==> config.mk <==
export PLATFORM = asap7
export DESIGN_NAME = dvi_line_fetch_scheduler
export DESIGN_NICKNAME = d
export VERILOG_FILES = /design/src/rtl/dvi_line_fetch_scheduler.sv
export SDC_FILE = /design/constraint.sdc
export NUM_CORES = 1
export LEC_CHECK = 0
export ABC_AREA = 1
export BUFFER_PORTS_ARGS = -buffer_cell BUFx4_ASAP7_75t_R
export CAP_MARGIN = 20
export CORE_ASPECT_RATIO = 0.7
export CORE_MARGIN = 2
export CORE_UTILIZATION = 53
export CORNER = WC
export CTS_BUF_LIST = BUFx8_ASAP7_75t_R BUFx16f_ASAP7_75t_R
export CTS_CLUSTER_SIZE = 16
export DETAILED_ROUTE_END_ITERATION = 12
export GPL_ROUTABILITY_DRIVEN = 0
export PLACE_DENSITY = 0.78
export SLEW_MARGIN = 20
export SYNTH_ARGS = -nofsm -noshare
export SYNTH_HDL_FRONTEND = slang
export SYNTH_SLANG_ARGS = --single-unit
==> constraint.sdc <==
# times in ps, capacitances in fF
create_clock -name pixel_clk -period 690 [get_ports pixel_clk]
set_input_delay 138 -clock pixel_clk [delete_from_list [all_inputs] [get_ports pixel_clk]]
set_output_delay 138 -clock pixel_clk [all_outputs]
set_load 1 [all_outputs]
==> src/rtl/dvi_line_fetch_scheduler.sv <==
// Ping-pong line-buffer fetch scheduler for DVI scanout: splits each line into
// fixed-length read bursts and steers the returned words into the fill buffer.
module dvi_line_fetch_scheduler #(
    parameter int H_ACTIVE    = 800,
    parameter int V_ACTIVE    = 600,
    parameter int BURST_LEN   = 32,
    parameter int LINE_STRIDE = 800,
    parameter int FB_BASE     = 0,
    parameter int ADDR_W      = 24
) (
    input  logic              pixel_clk,
    input  logic              reset,
    input  logic              enable,
    input  logic              frame_start,
    input  logic              line_done,
    output logic              cmd_valid,
    input  logic              cmd_ready,
    output logic [ADDR_W-1:0] cmd_addr,
    output logic [7:0]        cmd_len,
    input  logic              rd_valid,
    output logic              wr_en,
    output logic              wr_buf,
    output logic [9:0]        wr_addr,
    output logic              disp_buf,
    output logic              line_ready,
    output logic              underflow,
    output logic              busy
);
    localparam int NUM_BURSTS = H_ACTIVE / BURST_LEN;
    localparam int BC_W = (NUM_BURSTS > 1) ? $clog2(NUM_BURSTS) : 1;
    localparam int WC_W = (BURST_LEN > 1) ? $clog2(BURST_LEN) : 1;
    localparam int FL_W = $clog2(V_ACTIVE + 1);

    localparam logic [BC_W-1:0]   LAST_BURST = BC_W'(NUM_BURSTS - 1);
    localparam logic [BC_W-1:0]   BC_ONE     = BC_W'(1);
    localparam logic [WC_W-1:0]   LAST_WORD  = WC_W'(BURST_LEN - 1);
    localparam logic [WC_W-1:0]   WC_ONE     = WC_W'(1);
    localparam logic [FL_W-1:0]   NUM_LINES  = FL_W'(V_ACTIVE);
    localparam logic [FL_W-1:0]   FL_ONE     = FL_W'(1);
    localparam logic [ADDR_W-1:0] BASE_ADDR  = ADDR_W'(FB_BASE);
    localparam logic [ADDR_W-1:0] STRIDE     = ADDR_W'(LINE_STRIDE);
    localparam logic [ADDR_W-1:0] BURST_STEP = ADDR_W'(BURST_LEN);

    typedef enum logic [1:0] {
        IDLE  = 2'd0,
        ISSUE = 2'd1,
        WAIT  = 2'd2,
        DRAIN = 2'd3
    } state_t;

    state_t            state_r, state_n;
    logic [1:0]        full_r, full_n;
    logic              fill_buf_r, fill_buf_n;
    logic              disp_buf_n;
    logic [FL_W-1:0]   fetch_line_r, fetch_line_n;
    logic [BC_W-1:0]   burst_cnt_r, burst_cnt_n;
    logic [WC_W-1:0]   word_cnt_r, word_cnt_n;
    logic [ADDR_W-1:0] line_addr_r, line_addr_n;
    logic [ADDR_W-1:0] cmd_addr_n;
    logic              underflow_n;
    logic              word_last_s;

    assign cmd_len = 8'(BURST_LEN);
    assign wr_en   = (state_r == WAIT) && rd_valid;
    assign wr_buf  = fill_buf_r;
    assign wr_addr = 10'(burst_cnt_r) * 10'(BURST_LEN) + 10'(word_cnt_r);

    // Next-state, counters and buffer bookkeeping
    always_comb begin
        state_n      = state_r;
        full_n       = full_r;
        fill_buf_n   = fill_buf_r;
        disp_buf_n   = disp_buf;
        fetch_line_n = fetch_line_r;
        burst_cnt_n  = burst_cnt_r;
        word_cnt_n   = word_cnt_r;
        line_addr_n  = line_addr_r;
        underflow_n  = underflow;
        word_last_s  = (word_cnt_r == LAST_WORD);

        case (state_r)
            IDLE: begin
                if (enable && (fetch_line_r < NUM_LINES) && !full_r[fill_buf_r] && !frame_start) begin
                    state_n = ISSUE;
                end else begin
                    state_n = IDLE;
                end
            end
            ISSUE: begin
                // An accepted burst must still be absorbed even if the frame restarts
                if (cmd_ready) begin
                    state_n = frame_start ? DRAIN : WAIT;
                end else if (frame_start) begin
                    state_n = IDLE;
                end else begin
                    state_n = ISSUE;
                end
            end
            WAIT: begin
                if (rd_valid && word_last_s) begin
                    word_cnt_n = {WC_W{1'b0}};
                    if (burst_cnt_r == LAST_BURST) begin
                        full_n[fill_buf_r] = 1'b1;
                        fill_buf_n         = ~fill_buf_r;
                        fetch_line_n       = fetch_line_r + FL_ONE;
                        line_addr_n        = line_addr_r + STRIDE;
                        burst_cnt_n        = {BC_W{1'b0}};
                        state_n            = IDLE;
                    end else begin
                        burst_cnt_n = burst_cnt_r + BC_ONE;
                        state_n     = frame_start ? IDLE : ISSUE;
                    end
                end else if (rd_valid) begin
                    word_cnt_n = word_cnt_r + WC_ONE;
                    state_n    = frame_start ? DRAIN : WAIT;
                end else begin
                    state_n = frame_start ? DRAIN : WAIT;
                end
            end
            DRAIN: begin
                if (rd_valid && word_last_s) begin
                    word_cnt_n = {WC_W{1'b0}};
                    state_n    = IDLE;
                end else if (rd_valid) begin
                    word_cnt_n = word_cnt_r + WC_ONE;
                    state_n    = DRAIN;
                end else begin
                    state_n = DRAIN;
                end
            end
            default: begin
                state_n = IDLE;
            end
        endcase

        // line_done tests the registered flag, so a same-cycle fill still underflows
        if (frame_start) begin
            full_n       = 2'b00;
            fill_buf_n   = 1'b0;
            disp_buf_n   = 1'b0;
            fetch_line_n = {FL_W{1'b0}};
            burst_cnt_n  = {BC_W{1'b0}};
            line_addr_n  = BASE_ADDR;
            underflow_n  = 1'b0;
        end else if (line_done && full_r[disp_buf]) begin
            full_n[disp_buf] = 1'b0;
            disp_buf_n       = ~disp_buf;
        end else if (line_done) begin
            underflow_n = 1'b1;
        end else begin
            disp_buf_n = disp_buf;
        end

        cmd_addr_n = line_addr_n + ADDR_W'(burst_cnt_n) * BURST_STEP;
    end

    // State register and registered outputs
    always_ff @(posedge pixel_clk or negedge reset) begin
        if (!reset) begin
            state_r      <= IDLE;
            full_r       <= 2'b00;
            fill_buf_r   <= 1'b0;
            fetch_line_r <= {FL_W{1'b0}};
            burst_cnt_r  <= {BC_W{1'b0}};
            word_cnt_r   <= {WC_W{1'b0}};
            line_addr_r  <= BASE_ADDR;
            cmd_valid    <= 1'b0;
            cmd_addr     <= BASE_ADDR;
            disp_buf     <= 1'b0;
            line_ready   <= 1'b0;
            underflow    <= 1'b0;
            busy         <= 1'b0;
        end else begin
            state_r      <= state_n;
            full_r       <= full_n;
            fill_buf_r   <= fill_buf_n;
            fetch_line_r <= fetch_line_n;
            burst_cnt_r  <= burst_cnt_n;
            word_cnt_r   <= word_cnt_n;
            line_addr_r  <= line_addr_n;
            cmd_valid    <= (state_n == ISSUE);
            cmd_addr     <= cmd_addr_n;
            disp_buf     <= disp_buf_n;
            line_ready   <= full_n[disp_buf_n];
            underflow    <= underflow_n;
            busy         <= (state_n != IDLE);
        end
    end

endmodule
Word level (Yosys, flattened, before mapping)
Cells that the tools add are included.

word-level totals
  bits in registers = 78
  input port bits = 7
  output and inout port bits = 49

cells by class
  order comparisons = 6
  mux-type cells = 46
  equality and inequality tests = 7
  add/subtract/negate cells = 6
  reduce and logical (&&, ||, !) cells = 21
  bitwise gates (word level) = 5

operators with widths
  cell                                                        number
  two-way mux 24 bit                                          4
  two-way mux 10 bit                                          4
  two-way mux 5 bit                                           6
  adder 24 x 10 -> 24 bit                                     1
  adder 24 x 10 -> 24 bit, second input constant              1
  two-way mux 1 bit                                           20
  two-way mux 2 bit                                           9
  nonzero test 2 bit                                          6
  adder 10 x 1 -> 10 bit, second input constant               1
  adder 10 x 5 -> 10 bit                                      1
  adder 5 x 1 -> 5 bit, second input constant                 2
  == test 5 bit, second input constant                        2
  less-than comparator 10 bit, second input constant          1
  logical AND 1 bit                                           8
  case mux 2 bit (4 select lines)                             1
  less-than comparator 1 x 2 -> 1 bit, second input constant  3
  == test 2 x 1 -> 1 bit, second input constant               2
  == test 2 bit, second input constant                        2
  AND reduction 2 bit                                         2
  AND reduction 3 bit                                         1
  bitwise AND 2 bit                                           1
  demux 1 bit (select 1 bit)                                  2
  greater-or-equal comparator 1 bit, second input constant    2
  zero test 1 bit                                             2
  6 further kinds                                             7

Logic depth before layout (Yosys ltp)
Gate-level depths: netlist (run 1).

  word-level depth = 13
  gate-level depth with buffers = 19
  depth with buffers taken out = 17

Least setup slack after synthesis (run 1)
No wires, ideal clock.

  path type = register -> register
  from = register state_r[1]
  to = register cmd_addr[17]
  path slack = -32.8 ps
  path buffers = 2
  library setup time = 34.3 ps
  required time = 655.7 ps
  arrival time = 688.5 ps
  stages on the path, launching flop included = 17
  cell sequence = DFFASRHQNx1 > INVx4 > NAND2x2 > NOR2x2 > INVx5 > NOR3x2 > BUFx12f > AO21x1 > OA211x2 > BUFx2 > FAx1 > NOR3x1 > OAI21x1 > AOI21x1 > NAND3x2 > NAND2x1 > XOR2x2

between the ends
  cells in the longest elaborated chain, start to end = 4
  elaborated cells on any way between the ends = 6

ends and longest elaborated chain
  element                   RTL line  text
  start: declaration        51        state_t state_r, state_n;
  start signal: assignment  174       state_r <= state_n;
  == test 2 bit             81        case (state_r)
  two-way mux 24 bit        81
  two-way mux 24 bit        137       if (frame_start) begin
  net line_addr_n[6]        58        logic [ADDR_W-1:0] line_addr_r, line_addr_n;
  adder 24 x 10 -> 24 bit   154       cmd_addr_n = line_addr_n + ADDR_W'(burst_cnt_n) * BURST_STEP;
  net cmd_addr_n[17]        59        logic [ADDR_W-1:0] cmd_addr_n;
  end signal: assignment    182       cmd_addr <= cmd_addr_n;
  end: declaration          18        output logic [ADDR_W-1:0] cmd_addr,

The timed path passes the listed nets, and every way through them passes these cells.
A chain may end at the register's enable or synchronous reset.

Worst setup path after layout (run 1)
  from = register word_cnt_r[3]
  to = register cmd_addr[20]

between the ends
  cells in the longest elaborated chain, start to end = 6
  elaborated cells on any way between the ends = 9

ends and longest elaborated chain
  element                   RTL line  text
  start: declaration        57        logic [WC_W-1:0] word_cnt_r, word_cnt_n;
  start signal: assignment  165       word_cnt_r <= {WC_W{1'b0}};
  start signal: assignment  179       word_cnt_r <= word_cnt_n;
  == test 5 bit             79        word_last_s = (word_cnt_r == LAST_WORD);
  logical AND 1 bit         100       if (rd_valid && word_last_s) begin
  two-way mux 5 bit         100
  two-way mux 5 bit         81
  two-way mux 5 bit         137
  net burst_cnt_n[1]        56        logic [BC_W-1:0] burst_cnt_r, burst_cnt_n;
  adder 24 x 10 -> 24 bit   154
  net cmd_addr_n[20]        59

The timed path passes the listed nets, and every way through them passes these cells.

==> results.py, run 1 <==
metrics = {
    "clock_network": {
        "htree_levels": 3,
        "clockBufferDepth": 2,
        "cts.clk_slew.worst_paths_ps": 23,
        "clkLatencyLatePin_ps": 77,
        "numCtsBuffers": 9,
        "cts_sinks": 68,
        "cts_hold_buf": 0,
        "cts_tree": "done",
        "ctsRootBufferMaster": "BUFx8",
    },
    "yosys": {
        "avgSynthCellArea_um2": 0.135,
        "syn_area_um2": 65.5,
        "yosysTopAreaCellShare_pct": 39.4,
        "synthArstFlopShare_pct": 100,
        "post_synth_inst_count": 485,
        "synth-seq-area-share_pct": 39.4,
        "ys_warn_count": 1,
        "ys_types": 40,
        "ys.flop_type": "DFFASRHQNx1",
        "synth_common_cells": "INVx1, DFFASRHQNx1, NAND2x1, NOR2x1, AOI21x1",
        "yosys.area.top_type": "DFFASRHQNx1",
        "synth_area_leaders": "DFFASRHQNx1, INVx1, AOI21x1",
        "yosysMostFrequentCell": "INVx1",
        "ys_seq_elements": 68,
    },
    "pwr": {
        "p_leak_nw": 897,
        "p_sw_share_pct": 34.0,
        "vdd_ir_drop_max_mv": 1.39,
        "pwr-share-comb_pct": 28.0,
        "power_switching_uw": 70.8,
        "pwr-share-clk_pct": 39.1,
        "p_per_area_nw_per_um2": 2670,
        "p_int_uw": 136,
        "pwr-share-seq_pct": 32.8,
    },
    "die": {
        "rows": 33,
        "start_util_pct": 55.6,
        "die_w_um": 17.3,
        "chipHeight_um": 13.3,
        "ios": 56,
        "die_area_um2": 230,
        "core_um2": 118,
    },
    "timing": {
        "final-max-slew-violation-count": 0,
        "skew_ps": 5.46,
        "tightest_slew_ps": 194,
        "rsz0062_at_grt": "true",
        "hold_viol": 0,
        "post-route-min-period_ps": 669,
        "tns_ps": 0,
        "fin_crit_sh_pct": 96.9,
        "maxSlewHeadroom_pct": 39.5,
        "setup_violations": 0,
        "fmax_mhz": 1490,
    },
    "grt": {
        "grt_use_m4_pct": 2.66,
        "grt_max_degree": 54,
        "grt-ovfl-total": 0,
        "use_m2_pct": 16.3,
        "use_m3_pct": 11.8,
        "grt-busiest-layer": "M2",
        "gr-usage-all-layers_pct": 6.58,
        "grt_first_pass_wirelength_mm": 2.00,
        "grt_pass1_vias": 4011,
    },
    "finish": {
        "drive_above_1_share_pct": 31.3,
        "nNetsFinal": 636,
        "postLayoutCoreUtil_pct": 66.2,
        "syn_to_final_growth_pct": 19.2,
        "n_antenna_cell": 0,
    },
    "routing": {
        "drt_pre_antenna_iters": 3,
        "wirelength_mm": 1.21,
        "drtAntennaViolNets": 0,
        "dr.first_iter.drc_count": 92,
        "viasPerCell": 6.23,
        "dr_total_vias": 4351,
        "wl_per_cell_um": 1.73,
        "drc": 0,
    },
    "outcome": {
        "outcome": "finished, final reports clean",
    },
    "worst_setup_path": {
        "reg2reg_from": "word_cnt_r[3]",
        "slowest_stage": "DFFASRHQNx1",
        "crit_fanout": 4,
        "worstSetupPathType": "flip-flop to flip-flop",
        "r2r_slack_ps": 21,
        "worstRegToRegCells": 17,
        "critPathArrivalTime_ps": 715,
        "crit_path_start_kind": "flip-flop",
        "cpPeakStageDelay_ps": 107,
        "end_kind": "flip-flop",
        "crit_chain": "NOR2x2 > NAND2x2 > NOR2x2 > NAND2x2 > NOR2x1 > INVx1 > OA21x2 > OA21x2 > FAx1 > BUFx3 > NAND2x2 > OAI21x1 > AOI21x1 > NAND3x2 > AOI21x1 > AOI21x1 > NOR2x2",
        "cp.required_ps": 736,
        "startpoint": "word_cnt_r[3]",
        "timing.rr.end": "cmd_addr[20]",
    },
    "job": {
        "maxCapViolCount": 0,
    },
    "min_path": {
        "hold_depth": 2,
        "min-delay-start": "line_done",
        "hold_class": "input port to flip-flop",
        "hold_end": "full_r[1]",
    },
    "placed_design": {
        "dp_hpwl_um": 946,
        "numPortBuffers": 42,
    },
}
[final cells by class]
class | count | area (um2)
Fill cell | 606 | 39.8
Multi-Input combinational cell | 283 | 32.3
Inverter | 101 | 4.74
Tie cell | 81 | 3.54
Clock inverter | 5 | 0.423
Tap cell | 66 | 1.92
Sequential cell | 68 | 25.8
Timing Repair Buffer | 83 | 7.44
Clock buffer | 11 | 1.92
[power groups by stage]
| stage | registers, mW | logic [mW] | clock network [mW] |
|---|---|---|---|
| 2_1_floorplan | 0.0695 | 0.0387 | 0 |
| 3_3_place_gp | 0.0702 | 0.0504 | 0 |
| 3_5_place_dp | 0.0705 | 0.0510 | 0 |
| 4_1_cts | 0.0692 | 0.0511 | 0.0823 |
| 5_1_grt | 0.0687 | 0.0617 | 0.0859 |
| 6_report | 0.0684 | 0.0583 | 0.0815 |
[registers in the layout, summed over array words and instances (netlist names), 2 cells and up]
name and flops:
state_r 2, word_cnt_r 5, fetch_line_r 10, full_r 2, line_addr_r 19, burst_cnt_r 5
cmd_addr 19
[layer usage]
layer	vias up	part of all wire, %	wire length [um]
M7	-	0	0
M6	0	0	0
M1	1686	-	-
M5	0	2.8	34
M3	255	45	541
M4	39	11	130
M2	2371	41	500
[how the worst max path moves through the flow]
| stage | slack (ps) | end | depth (start not counted) |
|---|---|---|---|
| 2_1_floorplan | -16 | cmd_addr[10] | 15 |
| 3_3_place_gp | -5 | cmd_addr[17] | 15 |
| 3_5_place_dp | -23 | cmd_addr[17] | 15 |
| 4_1_cts | 4 | cmd_addr[17] | 15 |
| 5_1_grt | -2 | cmd_addr[20] | 17 |
| 6_report | 21 | cmd_addr[20] | 17 |
[metrics by stage]
step	setup WS (ps)	total power [mW]	std cells	hold WS, ps	area (um2)
floorplan	-16.4	0.108	564	92.4	69.1
global placement	-4.82	0.121	671	98.2	74.6
detailed placement	-22.9	0.121	671	96.7	74.6
CTS	4.43	0.203	687	84.6	77.0
global route	-2.26	0.216	698	82.6	78.1
finish	21.1	0.208	698	86.1	78.1
[kinds of logic after synthesis]
family                   Yosys count  share of synthesized area [%]
adder cells (fa/ha/maj)            2                          0.623
XOR/XNOR                          17                           4.21
other                              2                          0.134
AO/OA/AOI/OAI                     97                           16.3
buffers and inverters            132                           11.5
AND/OR/NAND/NOR                  167                           27.9
flip-flops                        68                           39.4
[critical path: cells and delay by family (launching register included)]
family | cells | cell delay (ps)
simple gates | 8 | 202
compound gates | 6 | 214
flops | 1 | 107
buf+inv | 2 | 69
fa+ha+maj | 1 | 43
[placed cells by master (no fill, tap or decap), drive strengths merged]
master	Yosys	layout
NOR3	10	10
FA	2	2
OA31	1	1
AO21	18	18
AND2	18	18
OA211	3	3
AND4	2	2
AOI211	2	2
AND3	19	19
XNOR2	1	1
OAI21	19	19
TIEHI	1	69
OR3	7	7
NOR2	48	48
OR5	1	1
AND5	1	1
OR4	2	2
INV	101	106
AOI21	29	29
NAND2	43	43
BUF	31	94
TIELO	1	12
OA21	25	25
XOR2	16	16
NAND3	16	16
DFFASRHQN	68	68
[what timing repair did]
item                                    CTS  global route
setup buffers                             0            11
endpoints found under the setup margin    0            10
resized for setup                         0             4
Note: power is estimated with default switching activity, not from simulation.
==> run 2, diff against run 1 <==
--- a/config.mk
+++ b/config.mk
@@ -9,7 +9,7 @@
 export BUFFER_PORTS_ARGS = -buffer_cell BUFx4_ASAP7_75t_R
 export CAP_MARGIN = 20
 export CORE_ASPECT_RATIO = 0.7
-export CORE_MARGIN = 2
+export CORE_MARGIN = 3
 export CORE_UTILIZATION = 53
 export CORNER = WC
 export CTS_BUF_LIST = BUFx8_ASAP7_75t_R BUFx16f_ASAP7_75t_R
==> results.py, run 2 (synthesized netlist as in run 1, its figures left out) <==
metrics = {
    "outcome": {
        "outcome": "finished, final reports clean",
    },
    "pwr": {
        "pwr-share-comb_pct": 28.1,
        "pwr-share-clk_pct": 37.4,
        "p_per_area_nw_per_um2": 2550,
        "pwr-share-seq_pct": 34.4,
        "p_int_uw": 128,
        "p_leak_nw": 895,
        "p_sw_share_pct": 35.3,
        "vdd_ir_drop_max_mv": 1.19,
        "power_switching_uw": 70.2,
    },
    "routing": {
        "drtAntennaViolNets": 0,
        "drc": 0,
        "wirelength_mm": 1.25,
        "wl_m4_um": 150,
        "viasPerCell": 6.15,
        "wl_m3_um": 570,
        "dr_total_vias": 4281,
        "wl_m2_um": 498,
        "drt_pre_antenna_iters": 3,
        "dr.first_iter.drc_count": 103,
        "routed.top_layer": "M5",
        "wl_per_cell_um": 1.80,
    },
    "finish": {
        "n_antenna_cell": 0,
        "final_cell_mix": "INVx1, TIEHIx1, DFFASRHQNx1",
        "finalNonFillerCells": 696,
        "n_fill_cell": 593,
        "postLayoutCoreUtil_pct": 66.2,
        "top_regs": "cmd_addr x19, line_addr_r x19, fetch_line_r x10",
        "syn_to_final_growth_pct": 19.1,
        "final_common_cell": "INVx1",
        "drive_above_1_share_pct": 30.6,
        "nNetsFinal": 634,
    },
    "die": {
        "rows": 33,
        "core_um2": 118,
        "start_util_pct": 55.6,
        "die_area_um2": 295,
        "chipHeight_um": 15.3,
        "ios": 56,
        "die_w_um": 19.3,
    },
    "clock_network": {
        "cts_sinks": 68,
        "cts.clk_slew.worst_paths_ps": 25,
        "clkLatencyLatePin_ps": 76,
        "htree_levels": 3,
        "clockBufferDepth": 2,
        "cts_tree": "done",
        "numCtsBuffers": 9,
        "ctsRootBufferMaster": "BUFx8",
    },
    "timing": {
        "fin_crit_sh_pct": 98.6,
        "rsz0062_at_grt": "true",
        "finalWorstSetupSlack_ps": 9.82,
        "tightest_slew_ps": 160,
        "maxSlewHeadroom_pct": 50.1,
        "post-route-min-period_ps": 680,
        "fmax_mhz": 1470,
        "setup_violations": 0,
        "hold_viol": 0,
        "skew_ps": 4.67,
        "final-max-slew-violation-count": 0,
    },
    "grt": {
        "grt_max_degree": 69,
        "grt_pass1_vias": 4034,
        "grt_first_pass_wirelength_mm": 2.03,
        "gr-usage-all-layers_pct": 5.30,
        "grt-ovfl-total": 0,
    },
    "worst_setup_path": {
        "crit_path_start_kind": "flip-flop",
        "end_kind": "flip-flop",
        "critPathArrivalTime_ps": 727,
        "cpPeakStageDelay_ps": 126,
        "cp.required_ps": 737,
        "crit_fanout": 5,
        "worstSetupPathType": "flip-flop to flip-flop",
        "slowest_stage": "DFFASRHQNx1",
        "crit_chain": "AND2x2 > NAND3x1 > NOR3x2 > AO21x1 > OA211x2 > FAx1 > INVx1 > FAx1 > OAI21x1 > AO21x1 > XOR2x2",
    },
    "placed_design": {
        "post-place-ws_ps": -19.2,
        "numPortBuffers": 42,
        "dpl.cell_count": 672,
        "dp_hpwl_mm": 1.00,
    },
    "min_path": {
        "hold_class": "input port to async pin",
    },
    "job": {
        "maxCapViolCount": 0,
    },
}
## run 2: cell count changes in the layout (fill, tap and decap cells not counted), sizes merged
cell,previous run,this run
BUF,94,90
INV,106,108
## run 2: metrics by stage
step           area, um2  hold WS, ps  setup TNS (ps)  power, mW
3_5_place_dp        74.7          102            -111      0.121
3_3_place_gp        74.7         98.1           -8.03      0.121
2_1_floorplan       69.1         92.4           -59.5      0.108
5_1_grt             78.0         61.1           -24.7      0.207
6_report            78.0         64.7               0      0.199
4_1_cts             76.8         84.9               0      0.196
## run 2: layer usage
metal	up-vias	track usage, %
M2	2321	12.5
M1	1681	-
M7	-	0
M5	0	1.21
M3	241	9.73
M4	38	2.47
M6	0	0
## run 2: power groups by stage
stage	clock network, mW	logic (mW)	registers [mW]
4_1_cts	0.0752	0.0512	0.0690
5_1_grt	0.0786	0.0594	0.0687
3_3_place_gp	0	0.0506	0.0702
6_report	0.0745	0.0560	0.0685
3_5_place_dp	0	0.0511	0.0703
2_1_floorplan	0	0.0387	0.0695
## run 2: timing repair
item / CTS / global route
setup buffers: 0 / 6
gates resized for setup: 0 / 1
hold buffers: 0 / 0
setup endpoints to repair: 0 / 9
## run 2: worst paths after layout
check / from / end / slack (ps) / depth (start not counted)
worst max-delay path: burst_cnt_r[0] / cmd_addr[10] / 10 / 11
worst min-delay path: reset / cmd_addr[19] / 65 / 1
worst max register to register: burst_cnt_r[0] / cmd_addr[10] / 10 / 11
worst min register to register: fetch_line_r[4] / fetch_line_r[4] / 106 / 1
max in group asynchronous: reset / word_cnt_r[3] / 548 / 2
min in group pixel_clk: line_done / full_r[1] / 87 / 2
## run 2: layout make-up
class / instances / area [um2] / area share [%]
Multi-Input combinational cell: 283 / 32.3 / 41.4
Sequential cell: 68 / 25.8 / 33.1
Timing Repair Buffer: 81 / 7.67 / 9.83
Inverter: 101 / 4.72 / 6.06
Tie cell: 81 / 3.54 / 4.54
Tap cell: 66 / 1.92 / 2.47
Clock buffer: 9 / 1.57 / 2.02
Clock inverter: 7 / 0.525 / 0.673
## run 2: worst max-delay path: cells and delay by family, from the launching register on
kind | cells | cell delay [ps]
AND/OR/NAND/NOR | 3 | 119
flip-flops | 1 | 126
buffers and inverters | 1 | 59
XOR/XNOR | 1 | 49
AO/OA/AOI/OAI | 4 | 154
adder cells (fa/ha/maj) | 2 | 141
==> run 3, diff against run 2 <==
--- a/config.mk
+++ b/config.mk
@@ -16,6 +16,7 @@
 export CTS_CLUSTER_SIZE = 16
 export DETAILED_ROUTE_END_ITERATION = 12
 export GPL_ROUTABILITY_DRIVEN = 0
+export GPL_TIMING_DRIVEN = 0
 export PLACE_DENSITY = 0.78
 export SLEW_MARGIN = 20
 export SYNTH_ARGS = -nofsm -noshare
==> results.py, run 3 (synthesized netlist as in run 1, its figures left out) <==
metrics = {
    "outcome": {
        "outcome": "finished, final reports clean",
    },
    "routing": {
        "drt_pre_antenna_iters": 4,
        "wl_per_cell_um": 1.84,
        "drtAntennaViolNets": 0,
        "dr.first_iter.drc_count": 54,
        "wirelength_mm": 1.34,
        "viasPerCell": 6.21,
        "dr_total_vias": 4526,
        "drc": 0,
    },
    "worst_setup_path": {
        "end_kind": "flip-flop",
        "path_common_cell": "NOR2x2",
        "reg2reg_from": "word_cnt_r[2]",
        "slowest_stage": "DFFASRHQNx1",
        "crit_chain": "BUFx6f > NOR2x2 > NAND2x2 > NOR2x2 > NAND2x2 > NOR2x1 > INVx1 > OA211x2 > AND2x4 > FAx1 > BUFx2 > OA21x2 > AOI21x1 > OAI21x1 > NOR3x1 > OAI21x1 > NOR2x1 > NOR2x2",
        "critPathArrivalTime_ps": 724,
        "crit_path_start_kind": "flip-flop",
        "startpoint": "word_cnt_r[2]",
        "worstSetupPathType": "flip-flop to flip-flop",
        "crit_fanout": 4,
        "cpPeakStageDelay_ps": 93,
        "cp.required_ps": 737,
    },
    "finish": {
        "final_common_cell": "INVx1",
        "postLayoutCoreUtil_pct": 69.1,
        "drive_above_1_share_pct": 35.3,
        "design_area_um2": 81.5,
        "final_cell_mix": "INVx1, TIEHIx1, DFFASRHQNx1",
        "finalNonFillerCells": 729,
        "n_antenna_cell": 0,
        "nNetsFinal": 667,
        "syn_to_final_growth_pct": 24.4,
        "top_regs": "cmd_addr x19, line_addr_r x19, fetch_line_r x10",
    },
    "timing": {
        "post-route-min-period_ps": 678,
        "final-max-slew-violation-count": 0,
        "setup_violations": 0,
        "tightest_slew_ps": 126,
        "fmax_mhz": 1480,
        "hold_viol": 0,
        "tns_ps": 0,
        "fin_crit_sh_pct": 98.2,
        "fin_hold_ws_ps": 66.2,
        "rsz0062_at_grt": "true",
        "skew_ps": 4.73,
        "maxSlewHeadroom_pct": 60.6,
    },
    "placed_design": {
        "dpl-instance-area_um2": 75.2,
        "numPortBuffers": 41,
        "dpl.cell_count": 671,
        "dp_hpwl_mm": 1.01,
    },
    "pwr": {
        "pwr-share-comb_pct": 31.7,
        "pwr-share-clk_pct": 36.3,
        "p_leak_nw": 979,
        "pwr-share-seq_pct": 32.0,
        "p_per_area_nw_per_um2": 2640,
        "p_sw_share_pct": 33.6,
        "p_int_uw": 142,
        "power_switching_uw": 72.1,
        "vdd_ir_drop_max_mv": 1.42,
    },
    "clock_network": {
        "cts_tree": "done",
        "htree_levels": 3,
        "numCtsBuffers": 9,
        "clockBufferDepth": 2,
        "cts_sinks": 68,
        "ctsRootBufferMaster": "BUFx8",
        "cts.clk_slew.worst_paths_ps": 23,
        "clkLatencyLatePin_ps": 76,
    },
    "die": {
        "start_util_pct": 55.6,
        "die_w_um": 19.3,
        "die_area_um2": 295,
        "rows": 33,
        "ios": 56,
        "chipHeight_um": 15.3,
        "core_um2": 118,
    },
    "grt": {
        "grt_first_pass_wirelength_mm": 2.11,
        "grt-ovfl-total": 0,
        "grt_max_degree": 69,
        "gr-usage-all-layers_pct": 5.55,
        "grt_pass1_vias": 4200,
    },
    "min_path": {
        "hold_class": "input port to async pin",
    },
    "job": {
        "maxCapViolCount": 0,
    },
}
[run 3: changes by cell type in the layout (fill, tap and decap cells not counted), sizes merged]
cell,delta
BUF,+35
INV,-2
[run 3: area by class of cell]
class | count | area [um2]
Timing Repair Buffer | 86 | 8.14
Tap cell | 66 | 1.92
Buffer | 28 | 2.45
Clock buffer | 11 | 1.92
Inverter | 101 | 4.75
Tie cell | 81 | 3.54
Multi-Input combinational cell | 283 | 32.7
Fill cell | 605 | 36.4
Clock inverter | 5 | 0.321
Sequential cell | 68 | 25.8
[run 3: worst paths after layout]
path                                        end  slack [ps]  cells after the start
worst max register to register     cmd_addr[22]          12                     18
worst min-delay path               cmd_addr[16]          66                      1
min in group pixel_clk           line_addr_r[9]          85                      2
max in group asynchronous        line_addr_r[9]         496                      3
worst max-delay path               cmd_addr[22]          12                     18
worst min register to register  fetch_line_r[4]         101                      1
[run 3: power groups by stage]
stage | Sequential (mW) | Clock (mW) | Combinational [mW]
after floorplan | 0.0695 | 0 | 0.0387
after global placement | 0.0700 | 0 | 0.0520
after detailed placement | 0.0702 | 0 | 0.0530
after CTS | 0.0686 | 0.0789 | 0.0630
after global routing | 0.0691 | 0.0822 | 0.0717
final | 0.0687 | 0.0781 | 0.0680
[run 3: repair_timing]
action / CTS / global route
pin swaps: 21 / 19
setup endpoints to repair: 17 / 13
resized for setup: 5 / 7
hold buffers: 0 / 0
setup buffers: 31 / 12
[run 3: critical path: cells and delay by family (launching register included)]
kind                       cells  cell delay [ps]
adders and majority gates      1               69
buffers and inverters          3              105
DFF                            1               93
AOI/OAI and AO/OA              5              166
and+or+nand+nor                9              212
[run 3: metrics by stage]
stage	total power, mW	setup WS [ps]
floorplan	0.108	-16.4
global placement	0.122	-76.3
detailed placement	0.123	-83.3
CTS	0.211	-7.45
global route	0.223	-15.2
finish	0.215	12.3
[run 3: per-layer routing]
metal | vias to the layer above | share of wire (%) | routed length, um | track usage, %
M2 | 2489 | 38 | 514 | 12.5
M1 | 1747 | - | - | -
M4 | 38 | 11 | 145 | 2.35
M3 | 252 | 48 | 642 | 10.7
M7 | - | 0 | 0 | 0
M5 | 0 | 3.0 | 40 | 1.43
M6 | 0 | 0 | 0 | 0
